--- src/rtl/accel_pkg.sv ---
// Shared accelerator definitions: loader state encoding and buffer
// footprint arithmetic, reused by the ifmap loader and ofmap writeback.
package accel_pkg;

    typedef enum logic [2:0] {
        S_IDLE  = 3'd0,
        S_LOAD  = 3'd1,
        S_START = 3'd2,
        S_WAIT  = 3'd3,
        S_DONE  = 3'd4
    } state_e;

    // Words occupied by a width x width input feature map.
    function automatic logic [31:0] ifmap_words(input logic [15:0] width);
        return {16'd0, width} * {16'd0, width};
    endfunction

    // Words occupied by the (width-2) x (width-2) output map of a 3x3 kernel.
    // Underflows for width < 2, but such widths are rejected before use.
    function automatic logic [31:0] ofmap_words(input logic [15:0] width);
        logic [15:0] side;
        side = width - 16'd2;
        return {16'd0, side} * {16'd0, side};
    endfunction

    // True when both maps fit in a buffer of `depth` words and the map is
    // at least one kernel wide. The sum is carried in 33 bits so that very
    // large widths cannot wrap around into an apparently small footprint.
    function automatic logic footprint_ok(input logic [15:0] width,
                                          input logic [31:0] depth);
        logic [32:0] total;
        total = {1'b0, ifmap_words(width)} + {1'b0, ofmap_words(width)};
        if (width < 16'd3) begin
            return 1'b0;
        end else begin
            return (total <= {1'b0, depth});
        end
    endfunction

endpackage

--- src/rtl/ifmap_loader.sv ---
// Input feature map loader: accepts a square ifmap over a valid/ready
// stream, writes it to the local buffer from address 0, then kicks the
// router and waits for its completion flag.
module ifmap_loader
    import accel_pkg::*;
#(
    parameter int dataSize    = 8,
    parameter int numRegister = 256
) (
    input  logic                           clk,
    input  logic                           nrst,
    input  logic [dataSize-1:0]            s_data_i,
    input  logic                           s_valid_i,
    output logic                           s_ready_o,
    input  logic [15:0]                    cfg_ifmap_width,
    input  logic                           cfg_start_i,
    output logic [dataSize-1:0]            wr_data_o,
    output logic [$clog2(numRegister)-1:0] wr_addr_o,
    output logic                           wr_en_o,
    output logic                           ctrl_start_o,
    input  logic                           flag_done_i,
    output logic                           busy_o,
    output logic                           done_o,
    output logic                           err_o
);

    localparam int          nAddress = $clog2(numRegister);
    localparam logic [31:0] DEPTH    = 32'(numRegister);

    // FSM state and registered status outputs
    state_e                state_q, state_d;
    logic                  s_ready_q, s_ready_d;
    logic                  ctrl_start_q, ctrl_start_d;
    logic                  busy_q, busy_d;
    logic                  done_q, done_d;
    logic                  err_q, err_d;

    // Datapath registers
    logic [nAddress-1:0]   counter_q, counter_d;
    logic [15:0]           width_q, width_d;
    logic                  wr_en_q, wr_en_d;
    logic [nAddress-1:0]   wr_addr_q, wr_addr_d;
    logic [dataSize-1:0]   wr_data_q, wr_data_d;

    // Decoded control
    logic                  cfg_ok_s;
    logic                  cfg_accept_s;
    logic                  cfg_reject_s;
    logic                  xfer_s;
    logic [31:0]           ifmap_words_s;
    logic [nAddress-1:0]   last_idx_s;
    logic                  last_pix_s;

    // Handshake, configuration decode and last-pixel detection
    always_comb begin
        cfg_ok_s      = footprint_ok(cfg_ifmap_width, DEPTH);
        cfg_accept_s  = (state_q == S_IDLE) && cfg_start_i && cfg_ok_s;
        cfg_reject_s  = (state_q == S_IDLE) && cfg_start_i && !cfg_ok_s;
        xfer_s        = s_valid_i && s_ready_q;
        ifmap_words_s = ifmap_words(width_q);
        // Truncation is safe: an accepted width always fits the buffer.
        last_idx_s    = nAddress'(ifmap_words_s - 32'd1);
        last_pix_s    = xfer_s && (counter_q == last_idx_s);
    end

    // Next-state logic and next values of the registered status outputs
    always_comb begin
        state_d = state_q;
        case (state_q)
            S_IDLE: begin
                if (cfg_accept_s) begin
                    state_d = S_LOAD;
                end else begin
                    state_d = S_IDLE;
                end
            end
            S_LOAD: begin
                if (last_pix_s) begin
                    state_d = S_START;
                end else begin
                    state_d = S_LOAD;
                end
            end
            S_START: begin
                state_d = S_WAIT;
            end
            S_WAIT: begin
                if (flag_done_i) begin
                    state_d = S_DONE;
                end else begin
                    state_d = S_WAIT;
                end
            end
            S_DONE: begin
                state_d = S_IDLE;
            end
            default: begin
                state_d = S_IDLE;
            end
        endcase
        s_ready_d    = (state_d == S_LOAD);
        ctrl_start_d = (state_d == S_START);
        busy_d       = (state_d != S_IDLE);
        done_d       = (state_d == S_DONE);
        err_d        = cfg_reject_s;
    end

    // FSM register with synchronous active-low reset
    always_ff @(posedge clk) begin
        if (!nrst) begin
            state_q      <= S_IDLE;
            s_ready_q    <= 1'b0;
            ctrl_start_q <= 1'b0;
            busy_q       <= 1'b0;
            done_q       <= 1'b0;
            err_q        <= 1'b0;
        end else begin
            state_q      <= state_d;
            s_ready_q    <= s_ready_d;
            ctrl_start_q <= ctrl_start_d;
            busy_q       <= busy_d;
            done_q       <= done_d;
            err_q        <= err_d;
        end
    end

    // Pixel counter, latched width and buffer write port next values
    always_comb begin
        counter_d = counter_q;
        width_d   = width_q;
        if (cfg_accept_s) begin
            counter_d = '0;
            width_d   = cfg_ifmap_width;
        end else if (xfer_s) begin
            counter_d = counter_q + nAddress'(1);
        end else begin
            counter_d = counter_q;
        end
        wr_en_d = xfer_s;
        if (xfer_s) begin
            wr_addr_d = counter_q;
            wr_data_d = s_data_i;
        end else begin
            wr_addr_d = wr_addr_q;
            wr_data_d = wr_data_q;
        end
    end

    // Datapath register with synchronous active-low reset
    always_ff @(posedge clk) begin
        if (!nrst) begin
            counter_q <= '0;
            width_q   <= 16'd0;
            wr_en_q   <= 1'b0;
            wr_addr_q <= '0;
            wr_data_q <= '0;
        end else begin
            counter_q <= counter_d;
            width_q   <= width_d;
            wr_en_q   <= wr_en_d;
            wr_addr_q <= wr_addr_d;
            wr_data_q <= wr_data_d;
        end
    end

    assign s_ready_o    = s_ready_q;
    assign ctrl_start_o = ctrl_start_q;
    assign busy_o       = busy_q;
    assign done_o       = done_q;
    assign err_o        = err_q;
    assign wr_en_o      = wr_en_q;
    assign wr_addr_o    = wr_addr_q;
    assign wr_data_o    = wr_data_q;

endmodule

--- config.mk ---
export PLATFORM = ihp-sg13g2
export DESIGN_NAME = ifmap_loader
export DESIGN_NICKNAME = d
export VERILOG_FILES = /design/src/rtl/accel_pkg.sv /design/src/rtl/ifmap_loader.sv
export SDC_FILE = /design/constraint.sdc
export NUM_CORES = 1
export LEC_CHECK = 0
export BUFFER_PORTS_ARGS = -buffer_cell sg13g2_buf_1
export CORE_MARGIN = 20
export CORE_UTILIZATION = 47
export DETAILED_ROUTE_END_ITERATION = 8
export PLACE_DENSITY = 0.59
export SLEW_MARGIN = 20
export SYNTH_ARGS = -nofsm -noshare
export SYNTH_HDL_FRONTEND = slang
export SYNTH_SLANG_ARGS = --single-unit
--- constraint.sdc ---
create_clock -name clk -period 11.7 [get_ports clk]
set_clock_uncertainty 0.2 [all_clocks]
set_input_delay 1.17 -clock clk [delete_from_list [all_inputs] [get_ports clk]]
set_output_delay 1.17 -clock clk [all_outputs]
set_load 0.01 [all_outputs]
; Word-level counts from Yosys, hierarchy flattened
; Cells that the tools add are included.
[op_classes]
addsub = 4
multipliers = 3
magnitude_cmp = 2
n_eq_ne = 7
n_mux = 5
bitwise_logic = 1
reduce_logical = 9
[op_table]
columns = cell, n
row1 = multiplier 16 x 16 -> 32 bit, 2
row2 = adder 32 x 32 -> 33 bit, 1
row3 = <= comparator 33 x 9 -> 1 bit (second input constant), 1
row4 = less-than comparator 16 x 2 -> 1 bit (second input constant), 1
row5 = multiplier 16 x 16 -> 8 bit, 1
row6 = subtractor 16 x 2 -> 16 bit (second input constant), 1
row7 = one-hot mux 3 bit (4 select lines), 1
row8 = == test 3 x 2 -> 1 bit (second input constant), 3
row9 = adder 8 x 1 -> 8 bit (second input constant), 1
row10 = == test 8 bit, 1
row11 = subtractor 8 x 1 -> 8 bit (second input constant), 1
row12 = == test 3 x 1 -> 1 bit (second input constant), 2
row13 = logical AND 1 bit, 5
row14 = == test 3 bit (second input constant), 1
row15 = zero test 3 bit, 1
row16 = two-way mux 3 bit, 1
row17 = nonzero test 3 bit, 1
row18 = two-way mux 1 bit, 2
row19 = two-way mux 2 bit, 1
row20 = OR reduction 2 bit, 1
row21 = zero test 1 bit, 1
row22 = NOT 1 bit, 1
[totals]
regBits = 49
output_inout_bits = 22

; Depth between registers and ports, before layout
; Gate-level depths: netlist of run 1.
[depth]
depth_word = 9
depth_mapped = 46
depth_no_buf = 29

; Least setup slack after synthesis of run 1
; No wires, ideal clock.
[synth_path]
kind = input-to-reg
start = in cfg_ifmap_width[1]
end = reg width_q[1]
setup_ns = 0.121
t_arrival_ns = 6.083
path_slack_ns = 5.295
cell_stages = 42
path_buffers = 13
path_cell_list = buf_8 > or4_1 > buf_4 > buf_8 > nor2_1 > buf_4 > a21o_1 > nand3_1 > and3_1 > buf_2 > or3_1 > buf_2 > a21oi_1 > xor2_1 > a21o_1 > buf_2 > a21o_1 > a21o_1 > [6 not listed] > xnor2_1 > xnor2_1 > buf_4 > xor2_1 > nand2b_2 > or2_2 > buf_8 > or3_1 > o21ai_1 > buf_4 > and4_1 > a221oi_1 > nor4_2 > nand4_1 > nor4_2 > buf_8 > mux2_2 > nor2_2
[synth_via]
elab_chain_cells = 6
elab_cells_between_ends = 8
[synth_lines]
columns = element, line_no
row1 = from (decl), ifmap_loader.sv:15  ; input logic [15:0] cfg_ifmap_width,
row2 = subtractor 16 x 2 -> 16 bit, accel_pkg.sv:22  ; side = width - 16'd2;
row3 = multiplier 16 x 16 -> 32 bit, accel_pkg.sv:23  ; return {16'd0, side} * {16'd0, side};
row4 = adder 32 x 32 -> 33 bit, accel_pkg.sv:32  ; total = {1'b0, ifmap_words(width)} + {1'b0, ofmap_words(width)};
row5 = <= comparator 33 x 9 -> 1 bit, accel_pkg.sv:36  ; return (total <= {1'b0, depth});
row6 = two-way mux 1 bit, accel_pkg.sv:33  ; if (width < 16'd3) begin
row7 = logical AND 1 bit, ifmap_loader.sv:57  ; cfg_accept_s = (state_q == S_IDLE) && cfg_start_i && cfg_ok_s;
row8 = to (signal assigned), ifmap_loader.sv:159  ; width_q <= width_d;
row9 = to (decl), ifmap_loader.sv:40  ; logic [15:0] width_q, width_d;
; Several ways; a longest one is shown, not always the timed one.
; A chain may end at the register's enable or synchronous reset.

; Worst setup path in the final report of run 1
[layout_path]
start = in cfg_ifmap_width[8]
end = reg width_q[0]
[layout_via]
elab_chain_cells = 6
elab_cells_between_ends = 8
[layout_lines]
columns = element, line_no
row1 = subtractor 16 x 2 -> 16 bit, accel_pkg.sv:22
row2 = multiplier 16 x 16 -> 32 bit, accel_pkg.sv:23
row3 = adder 32 x 32 -> 33 bit, accel_pkg.sv:32
row4 = <= comparator 33 x 9 -> 1 bit, accel_pkg.sv:36
row5 = two-way mux 1 bit (*), accel_pkg.sv:33
row6 = logical AND 1 bit (*), ifmap_loader.sv:57
; Mark *: on every way between the ends. The rest lies on a longest branch, timed or not.

==> impl_metrics.csv, run 1 <==
group,metric,value,unit
run_status,status,"complete, no violations",
global_routing,grt_overflow,0,
cells_and_area,final_common_cell,"o21ai_1",
worst_setup_path,worstPathArrival,9.20,ns
timing,finalSetupViolations,0,
synthesis,synthesis.area,0.0598,mm²
placed_design,gp_congestion,0.682,
routing,route.metal4.wl,21.7,mm
clock_network,cts_root_buf,"buf_16",
global_routing,grt_util_all_layers,0.143,
die,ios,51,
timing,worstMarginPinSlew,0.886,ns
clock_network,ctsLongestPathBuffers,2,
worst_setup_path,worst-setup-path-type,"input pin to register",
synthesis,yosys_warnings,1,
global_routing,grt_pass1_vias,36500,
clock_network,hold_buffers,0,
routing,wire_per_inst,34.4,µm
worst_setup_path,endpoint_kind,"register",
routing,highest_layer,"Metal5",
placed_design,dpl_cell_area,0.0545,mm²
timing,post-route-period-util,0.800,
routing,routed_wl,182,mm
synthesis,synth_seq_cells,39,
placed_design,port_buffers,50,
die,num_rows,93,
routing,route.detailed.drc,0,
cells_and_area,final_nets,5314,
power_and_ir_drop,vdd_drop_max,6.16,mV
routing,wl_metal3,84.4,mm
clock_network,post_cts.repair.setup_buffers,0,
cells_and_area,drive_above_1_share,0.0140,
worst_setup_path,cp_common_cell,"a221oi_1",
cells_and_area,layout_common_cells,"o21ai_1 (559), nand2_1 (533), xnor2_1 (504)",
timing,slew_headroom,0.646,
timing,hold_violations,0,
timing,layout_min_cycle_time,9.36,ns
clock_network,tritoncts,"done",
routing,antenna_left,0,
routing,metal2_length,72.8,mm
placed_design,dpl.hpwl,155,mm
clock_network,htreeDepth,3,
worst_setup_path,critPathLaunch,"cfg_ifmap_width[8]",
timing,fin_setup_tns,0,ns
die,die_area,0.157,mm²
synthesis,yosysSeqAreaShare,0.0320,
die,num_tap_cells,0,
worst_hold_path,hp-start,"wr_addr_o[1]",
die,die_w,397,µm
power_and_ir_drop,leakage,4510,nW
timing,fmax,107,MHz
cells_and_area,antennaDiodeCount,0,
clock_network,insertion_delay,0.16,ns
timing,slew_violations,0,
die,start_util,0.478,
worst_setup_path,required,11.54,ns
power_and_ir_drop,p_int,2.94,mW
power_and_ir_drop,swShare,0.607,
timing,holdWs,0.0896,ns
synthesis,yosys_most_used_dff,"dfrbpq_1",
clock_network,clock_sinks,39,
cells_and_area,fillCellCount,8395,
power_and_ir_drop,p_total,7.51,mW
die,core-area,0.125,mm²
worst_hold_path,hp-class,"register to register",
routing,drt_iter0_markers,3689,
synthesis,syn_area_per_cell,10.6,µm²
cells_and_area,design_area,0.0549,mm²
run,cap_violations,0,
worst_setup_path,slowest_stage,"a221oi_1",
worst_setup_path,cp_max_fo,8,
worst_setup_path,r2r_start,"width_q[5]",
global_routing,antenna_found_initial,0,
die,chipHeight,397,µm
cells_and_area,syn2layout_area_growth,-8.09,%
timing,rsz0062_at_grt,"false",
clock_network,cts_buffers,9,
power_and_ir_drop,powerDensity,137,mW/mm²
power_and_ir_drop,combPwrFrac,0.955,
power_and_ir_drop,pwr-share-seq,0.024,
synthesis,syn_inst,5654,
clock_network,clkTransAtPathRegs,0.02,ns
worst_setup_path,start_kind,"input pin",
global_routing,grt_pass1_wl,264,mm
power_and_ir_drop,pwr-share-clk,0.021,
timing,drv_fanout,0,
global_routing,grt_max_degree,9,
routing,vias_per_cell,7.55,
routing,vias,39900,
clock_network,cts_resized,0,
routing,first_pass_iters,5,
synthesis,synth_cell_type_count,41,
worst_setup_path,cp_slowest_stage_delay,0.63,ns
power_and_ir_drop,switching_power,4.56,mW
logic make-up (layout without fill, tap and decap cells):
kind of cell,after synthesis,count (layout),synth area share
compound gates,1556,1556,0.269
mux,93,93,0.0284
buf+inv,955,547,0.154
simple gates,2341,2341,0.354
xor+xnor,669,669,0.162
flops,39,39,0.0320
other cells,1,39,0.000121
routing by layer:
layer,vias up,global-route usage
Metal2,18300,0.308
Metal4,285,0.0223
Metal3,2641,0.243
Metal5,-,0.00484
Metal1,18700,-
synthesized netlist by cell type (2+ instances only):
cell,number,share of area
buf_2,225,0.034
nand3_1,227,0.034
nor2_1,460,0.056
a221oi_1,159,0.039
a21o_1,196,0.042
o21ai_1,559,0.085
buf_8,68,0.027
buf_1,429,0.052
a21oi_1,453,0.069
and2_1,149,0.023
or4_1,30,0.0073
nand2b_2,2,0.00049
buf_4,124,0.030
nand2b_1,119,0.018
buf_16,2,0.0015
nor3_1,197,0.030
and4_1,59,0.014
inv_1,106,0.0097
a21oi_2,16,0.0039
nand2_2,9,0.0016
a22oi_1,173,0.031
nor4_1,71,0.013
dfrbpq_1,39,0.032
and3_1,71,0.015
mux2_2,5,0.0017
xor2_1,165,0.040
nand2_1,533,0.065
nand4_1,111,0.020
xnor2_1,504,0.12
nor3_2,9,0.0025
nand3b_1,39,0.0083
or3_1,63,0.013
nor4_2,11,0.0040
or2_1,91,0.014
nor2_2,10,0.0018
mux2_1,88,0.027
nor2b_1,78,0.012
per-stage QoR:
stage,cells,worst slack [ns],utilization
2_1_floorplan,5692,5.30,-
6_report,5284,2.34,0.439
5_1_grt,5284,1.64,0.439
3_5_place_dp,5274,2.21,0.436
3_3_place_gp,5274,2.19,0.436
4_1_cts,5284,2.40,0.439
power groups by stage:
| stage | clock network [mW] | logic (mW) | registers [mW] |
|---|---|---|---|
| finish | 0.158 | 7.17 | 0.181 |
| global route | 0.161 | 7.85 | 0.181 |
| CTS | 0.156 | 7.07 | 0.181 |
| detailed placement | 0 | 7.05 | 0.182 |
| global placement | 0 | 6.98 | 0.182 |
| floorplan | 0 | 6.05 | 0.182 |
worst max-delay path, delay by kind of cell:
| kind | cells | cell delay [ns] |
|---|---|---|
| buf+inv | 4 | 0.86 |
| xor+xnor | 3 | 0.48 |
| compound gates | 11 | 3.47 |
| mux | 1 | 0.22 |
| simple gates | 13 | 2.97 |
area by class of cell:
cell class	instances	area, µm²	area share
Inverter	107	584	0.0106
Clock buffer	9	408	0.00743
Multi-Input combinational cell	4659	48600	0.885
Clock inverter	1	5.44	0.0000991
Tie cell	39	283	0.00515
Timing Repair Buffer	430	3120	0.0568
Sequential cell	39	1910	0.0348
path summary, 6_finish.rpt:
check	end	slack (ns)	cells after the start
worst max-delay path	width_q[0]	2.34	32
worst min-delay path	wr_addr_o[1]	0.09	2
worst max register to register	state_q[0]	9.12	15
worst min register to register	wr_addr_o[1]	0.09	2
registers in the layout, summed over array words and instances (netlist names):
name          flops
busy_o            1
counter_q         8
ctrl_start_o      1
err_o             1
s_ready_o         1
state_q           3
width_q           7
wr_addr_o         8
wr_data_o         8
wr_en_o           1
No activity file was read; power rests on OpenSTA's default activity.
==> run 2, diff against run 1 <==
==> constraint.sdc (replaced) <==
create_clock -name clk -period 9.18 [get_ports clk]
set_clock_uncertainty 0.2 [all_clocks]
set_input_delay 0.918 -clock clk [delete_from_list [all_inputs] [get_ports clk]]
set_output_delay 0.918 -clock clk [all_outputs]
set_load 0.01 [all_outputs]
==> impl_metrics.csv, run 2 (same netlist as run 1, synthesis figures left out) <==
group,metric,value,unit
placed_design,gp_congestion,0.689,
placed_design,port_buffers,50,
cells_and_area,multi_input_area,0.0486,mm²
global_routing,grt_pass1_wl,267,mm
power_and_ir_drop,vdd_drop_max,11.9,mV
power_and_ir_drop,leakage,4480,nW
clock_network,post_cts.repair.setup_buffers,0,
timing,post-route-period-util,0.915,
cells_and_area,final_common_cell,"o21ai_1",
die,core-area,0.125,mm²
cells_and_area,final_nets,5352,
worst_setup_path,worst-setup-path-type,"input pin to register",
power_and_ir_drop,switching_power,5.98,mW
power_and_ir_drop,p_int,3.78,mW
placed_design,dpl_cell_area,0.0548,mm²
die,num_tap_cells,0,
die,chipHeight,397,µm
global_routing,grt_pass1_vias,37000,
clock_network,clock_sinks,39,
global_routing,grt_overflow,0,
routing,routed_wl,183,mm
routing,route.metal4.wl,22.5,mm
cells_and_area,layout_common_cells,"o21ai_1 (559), nand2_1 (533), xnor2_1 (504)",
run,cap_violations,0,
worst_setup_path,cp_common_cell,"nor3_1",
worst_setup_path,start_kind,"input pin",
global_routing,grt_max_degree,9,
worst_setup_path,cp_slowest_stage_delay,0.68,ns
worst_setup_path,worstPathArrival,8.24,ns
die,die_w,397,µm
timing,layout_min_cycle_time,8.40,ns
cells_and_area,seqCellArea,0.00191,mm²
clock_network,cts_resized,0,
timing,fin_setup_tns,0,ns
die,start_util,0.478,
worst_setup_path,rrSetupSlack,6.62,ns
placed_design,dpl.hpwl,157,mm
global_routing,antenna_found_initial,0,
routing,vias,40200,
worst_setup_path,required,9.02,ns
power_and_ir_drop,combPwrFrac,0.956,
cells_and_area,design_area,0.0552,mm²
cells_and_area,drive_above_1_share,0.0147,
cells_and_area,fillCellCount,8409,
routing,wire_per_inst,34.5,µm
worst_setup_path,slowest_stage,"nor3_1",
power_and_ir_drop,powerDensity,177,mW/mm²
timing,slew_violations,0,
power_and_ir_drop,pwr-share-clk,0.020,
clock_network,tritoncts,"done",
timing,slew_headroom,0.667,
worst_setup_path,crit_buf_inv,6,
clock_network,htreeDepth,3,
routing,first_pass_iters,5,
routing,metal2_length,72.1,mm
clock_network,hold_buffers,0,
routing,antenna_left,0,
worst_setup_path,cp_max_fo,8,
routing,drt_iter0_markers,3837,
clock_network,cts_root_buf,"buf_16",
clock_network,cts_buffers,9,
cells_and_area,syn2layout_area_growth,-7.60,%
timing,rsz0062_at_grt,"false",
timing,drv_fanout,0,
worst_setup_path,endpoint_kind,"register",
worst_setup_path,cp_top_family,"simple AND/OR/NAND/NOR gates",
power_and_ir_drop,pwr-share-seq,0.024,
die,ios,51,
routing,route.detailed.drc,0,
clock_network,insertion_delay,0.16,ns
run_status,status,"complete, no violations",
die,die_area,0.157,mm²
power_and_ir_drop,swShare,0.612,
timing,finalSetupViolations,0,
worst_hold_path,hp-class,"register to register",
clock_network,ctsLongestPathBuffers,2,
cells_and_area,antennaDiodeCount,0,
timing,worstMarginPinSlew,0.835,ns
global_routing,grt_util_all_layers,0.145,
clock_network,clkTransAtPathRegs,0.02,ns
timing,hold_violations,0,
routing,vias_per_cell,7.55,
timing,fmax,119,MHz
routing,wl_metal3,84.4,mm
die,num_rows,93,
## run 2: cell count changes in the layout (fill, tap and decap cells not counted), sizes merged
cell | before | now
buf | 439 | 477
## run 2: final cells by class
type,instances,share of cell area
Tie cell,39,0.00512
Clock buffer,9,0.00739
Sequential cell,39,0.0346
Multi-Input combinational cell,4659,0.880
Inverter,107,0.0106
Clock inverter,1,0.0000985
Timing Repair Buffer,468,0.0619
## run 2: metal layers
metal   track usage  vias up  part of all wire
Metal4       0.0228      329              0.12
Metal1            -    18800                 -
Metal5      0.00859        -             0.025
Metal3        0.244     2702              0.46
Metal2        0.311    18400              0.39
## run 2: worst reg2reg max path: cells and delay by family (launching register included)
family | cells | stage delay (ns)
compound gates | 5 | 0.43
simple gates | 5 | 1.00
flops | 1 | 0.26
xor+xnor | 2 | 0.24
buf+inv | 3 | 0.32
## run 2: power groups by stage
| stage | Clock [mW] | Sequential [mW] | Combinational (mW) |
|---|---|---|---|
| after floorplan | 0 | 0.232 | 7.71 |
| after CTS | 0.200 | 0.231 | 9.24 |
| after detailed placement | 0 | 0.232 | 9.20 |
| after global placement | 0 | 0.232 | 9.14 |
| final | 0.200 | 0.231 | 9.34 |
| after global routing | 0.205 | 0.231 | 10.2 |
## run 2: metrics by stage
step           setup WS, ns  hold WS (ns)   util  total power [mW]  std cells
2_1_floorplan          3.03        0.0732      -              7.94       5692
3_3_place_gp          0.884        0.0843  0.438              9.38       5312
3_5_place_dp          0.833        0.0864  0.438              9.43       5312
4_1_cts                1.01        0.0923  0.441              9.67       5322
5_1_grt               0.249         0.116  0.441              10.6       5322
6_report              0.778        0.0911  0.441              9.77       5322
## run 2: path summary, 6_finish.rpt
| path | startpoint | endpoint | cells after the start |
|---|---|---|---|
| setup / recovery | cfg_ifmap_width[5] | width_q[3] | 34 |
| hold / removal | wr_addr_o[3] | wr_addr_o[3] | 2 |
| setup reg to reg | width_q[5] | state_q[0] | 15 |
| hold reg to reg | wr_addr_o[3] | wr_addr_o[3] | 2 |
==> run 3, diff against run 2 <==
--- a/config.mk
+++ b/config.mk
@@ -7,9 +7,10 @@
 export LEC_CHECK = 0
 export BUFFER_PORTS_ARGS = -buffer_cell sg13g2_buf_1
 export CORE_MARGIN = 20
-export CORE_UTILIZATION = 47
+export CORE_UTILIZATION = 55
 export DETAILED_ROUTE_END_ITERATION = 8
-export PLACE_DENSITY = 0.59
+export MAX_ROUTING_LAYER = Metal4
+export PLACE_DENSITY = 0.68
 export SLEW_MARGIN = 20
 export SYNTH_ARGS = -nofsm -noshare
 export SYNTH_HDL_FRONTEND = slang
==> constraint.sdc (replaced) <==
create_clock -name clk -period 9.18 [get_ports clk]
set_clock_uncertainty 0.2 [all_clocks]
set_input_delay 1.377 -clock clk [delete_from_list [all_inputs] [get_ports clk]]
set_output_delay 1.377 -clock clk [all_outputs]
set_load 0.01 [all_outputs]
==> impl_metrics.csv, run 3 (same netlist as run 1, synthesis figures left out) <==
group,metric,value,unit
routing,drt_iter0_markers,5468,
worst_setup_path,cp_common_cell,"buf_1",
clock_network,clkTransAtPathRegs,0.02,ns
placed_design,port_buffers,50,
timing,fin_setup_tns,0,ns
global_routing,antenna_found_initial,0,
placed_design,dpl_cell_area,0.0548,mm²
die,die_area,0.137,mm²
timing,slew_headroom,0.700,
worst_setup_path,r2r_end,"state_q[0]",
clock_network,insertion_delay,0.17,ns
die,die_w,370,µm
worst_hold_path,whs_path_depth,2,
timing,fmax,115,MHz
run_status,status,"finished, violations left",
timing,layout_min_cycle_time,8.67,ns
worst_setup_path,worst-setup-path-type,"input pin to register",
cells_and_area,design_area,0.0552,mm²
routing,route.metal4.wl,26.4,mm
die,num_tap_cells,0,
power_and_ir_drop,leakage,3390,nW
power_and_ir_drop,powerDensity,174,mW/mm²
power_and_ir_drop,pwr-share-seq,0.024,
worst_setup_path,r2r_start,"width_q[5]",
placed_design,gp_congestion,0.939,
clock_network,hold_buffers,0,
global_routing,grt_pass1_wl,262,mm
power_and_ir_drop,swShare,0.607,
power_and_ir_drop,switching_power,5.83,mW
placed_design,place_ws,0.677,ns
worst_setup_path,ff2ff_path_depth,15,
cells_and_area,drive_above_1_share,0.0152,
cells_and_area,antennaDiodeCount,0,
power_and_ir_drop,vdd_drop_max,12.5,mV
cells_and_area,syn2layout_area_growth,-7.72,%
power_and_ir_drop,pwr-share-clk,0.020,
routing,vias,41100,
clock_network,cts_root_buf,"buf_16",
cells_and_area,final_nets,5343,
routing,vias_per_cell,7.73,
routing,first_pass_iters,9,
worst_setup_path,cp_max_fo,8,
timing,worstMarginPinSlew,0.753,ns
clock_network,clock_sinks,39,
routing,antenna_left,0,
routing,routed_wl,178,mm
die,num_rows,86,
cells_and_area,fillCellCount,6818,
cells_and_area,final_common_cell,"o21ai_1",
worst_setup_path,cp_slowest_stage_delay,0.41,ns
routing,wl_metal3,83.8,mm
clock_network,tritoncts,"done",
timing,finalWorstSetupSlack,0.512,ns
global_routing,grt_pass1_vias,37100,
worst_setup_path,endpoint_kind,"register",
timing,post-route-period-util,0.944,
global_routing,grt_max_degree,9,
routing,route.detailed.drc,86,
worst_hold_path,hp-start,"wr_addr_o[2]",
placed_design,dpl.hpwl,149,mm
power_and_ir_drop,p_total,9.60,mW
timing,hold_violations,0,
run,cap_violations,0,
worst_setup_path,required,9.03,ns
power_and_ir_drop,combPwrFrac,0.956,
die,start_util,0.559,
cells_and_area,layout_common_cells,"o21ai_1 (559), nand2_1 (533), xnor2_1 (504)",
clock_network,htreeDepth,3,
timing,drv_fanout,0,
clock_network,post_cts.repair.setup_buffers,0,
timing,finalSetupViolations,0,
timing,slew_violations,0,
worst_setup_path,rrSetupSlack,6.75,ns
clock_network,cts_resized,0,
timing,rsz0062_at_grt,"false",
worst_setup_path,start_kind,"input pin",
worst_setup_path,worstPathArrival,8.51,ns
routing,wire_per_inst,33.5,µm
die,ios,51,
global_routing,grt_util_all_layers,0.222,
routing,metal2_length,67.6,mm
worst_setup_path,slowest_stage,"nor2_1",
worst_hold_path,hp-class,"register to register",
worst_hold_path,hold_end,"wr_addr_o[2]",
die,core-area,0.107,mm²
clock_network,cts_buffers,9,
global_routing,grt_overflow,0,
run_status,failed_checks,"DRC",
die,chipHeight,370,µm
clock_network,ctsLongestPathBuffers,2,
power_and_ir_drop,p_int,3.77,mW
run 3: layout make-up:
class                           count  area [µm²]  share of cell area
Clock inverter                      1        5.44           0.0000987
Sequential cell                    39        1910              0.0346
Multi-Input combinational cell   4659       48600               0.882
Clock buffer                        9         408             0.00740
Tie cell                           39         283             0.00513
Inverter                          107         584              0.0106
Timing Repair Buffer              459        3340              0.0606
run 3: stage by stage:
| step | std cells | hold slack [ns] | util |
|---|---|---|---|
| final | 5313 | 0.0905 | 0.515 |
| after global routing | 5313 | 0.106 | 0.515 |
| after CTS | 5313 | 0.0946 | 0.515 |
| after detailed placement | 5303 | 0.0888 | 0.512 |
| after global placement | 5303 | 0.0833 | 0.512 |
| after floorplan | 5692 | 0.0732 | - |
run 3: power groups by stage:
stage | Combinational (mW) | Sequential [mW] | Clock [mW]
4_1_cts | 9.06 | 0.231 | 0.198
3_5_place_dp | 9.03 | 0.232 | 0
6_report | 9.18 | 0.231 | 0.197
3_3_place_gp | 8.92 | 0.232 | 0
5_1_grt | 10.1 | 0.231 | 0.205
2_1_floorplan | 7.71 | 0.232 | 0
run 3: worst max path at each step:
stage	start	endpoint	slack, ns	cells after the start
2_1_floorplan	cfg_ifmap_width[1]	width_q[1]	2.57	42
5_1_grt	cfg_ifmap_width[6]	width_q[5]	0.21	35
4_1_cts	cfg_ifmap_width[2]	width_q[5]	0.83	32
3_3_place_gp	cfg_ifmap_width[2]	width_q[5]	0.73	32
3_5_place_dp	cfg_ifmap_width[2]	width_q[5]	0.68	32
6_report	cfg_ifmap_width[5]	width_q[5]	0.51	34
run 3: layer usage:
layer	vias to the layer above	part of all wire	GRT usage
Metal1	18700	-	-
Metal2	18600	0.38	0.361
Metal3	3720	0.47	0.277
Metal4	0	0.15	0.0145
Metal5	-	0	-
run 3: worst max-delay path: cells and delay by family:
family,cells,cell delay (ns)
multiplexers,1,0.23
AND/OR/NAND/NOR,15,2.92
AO/OA/AOI/OAI,10,2.32
buffers and inverters,8,1.57
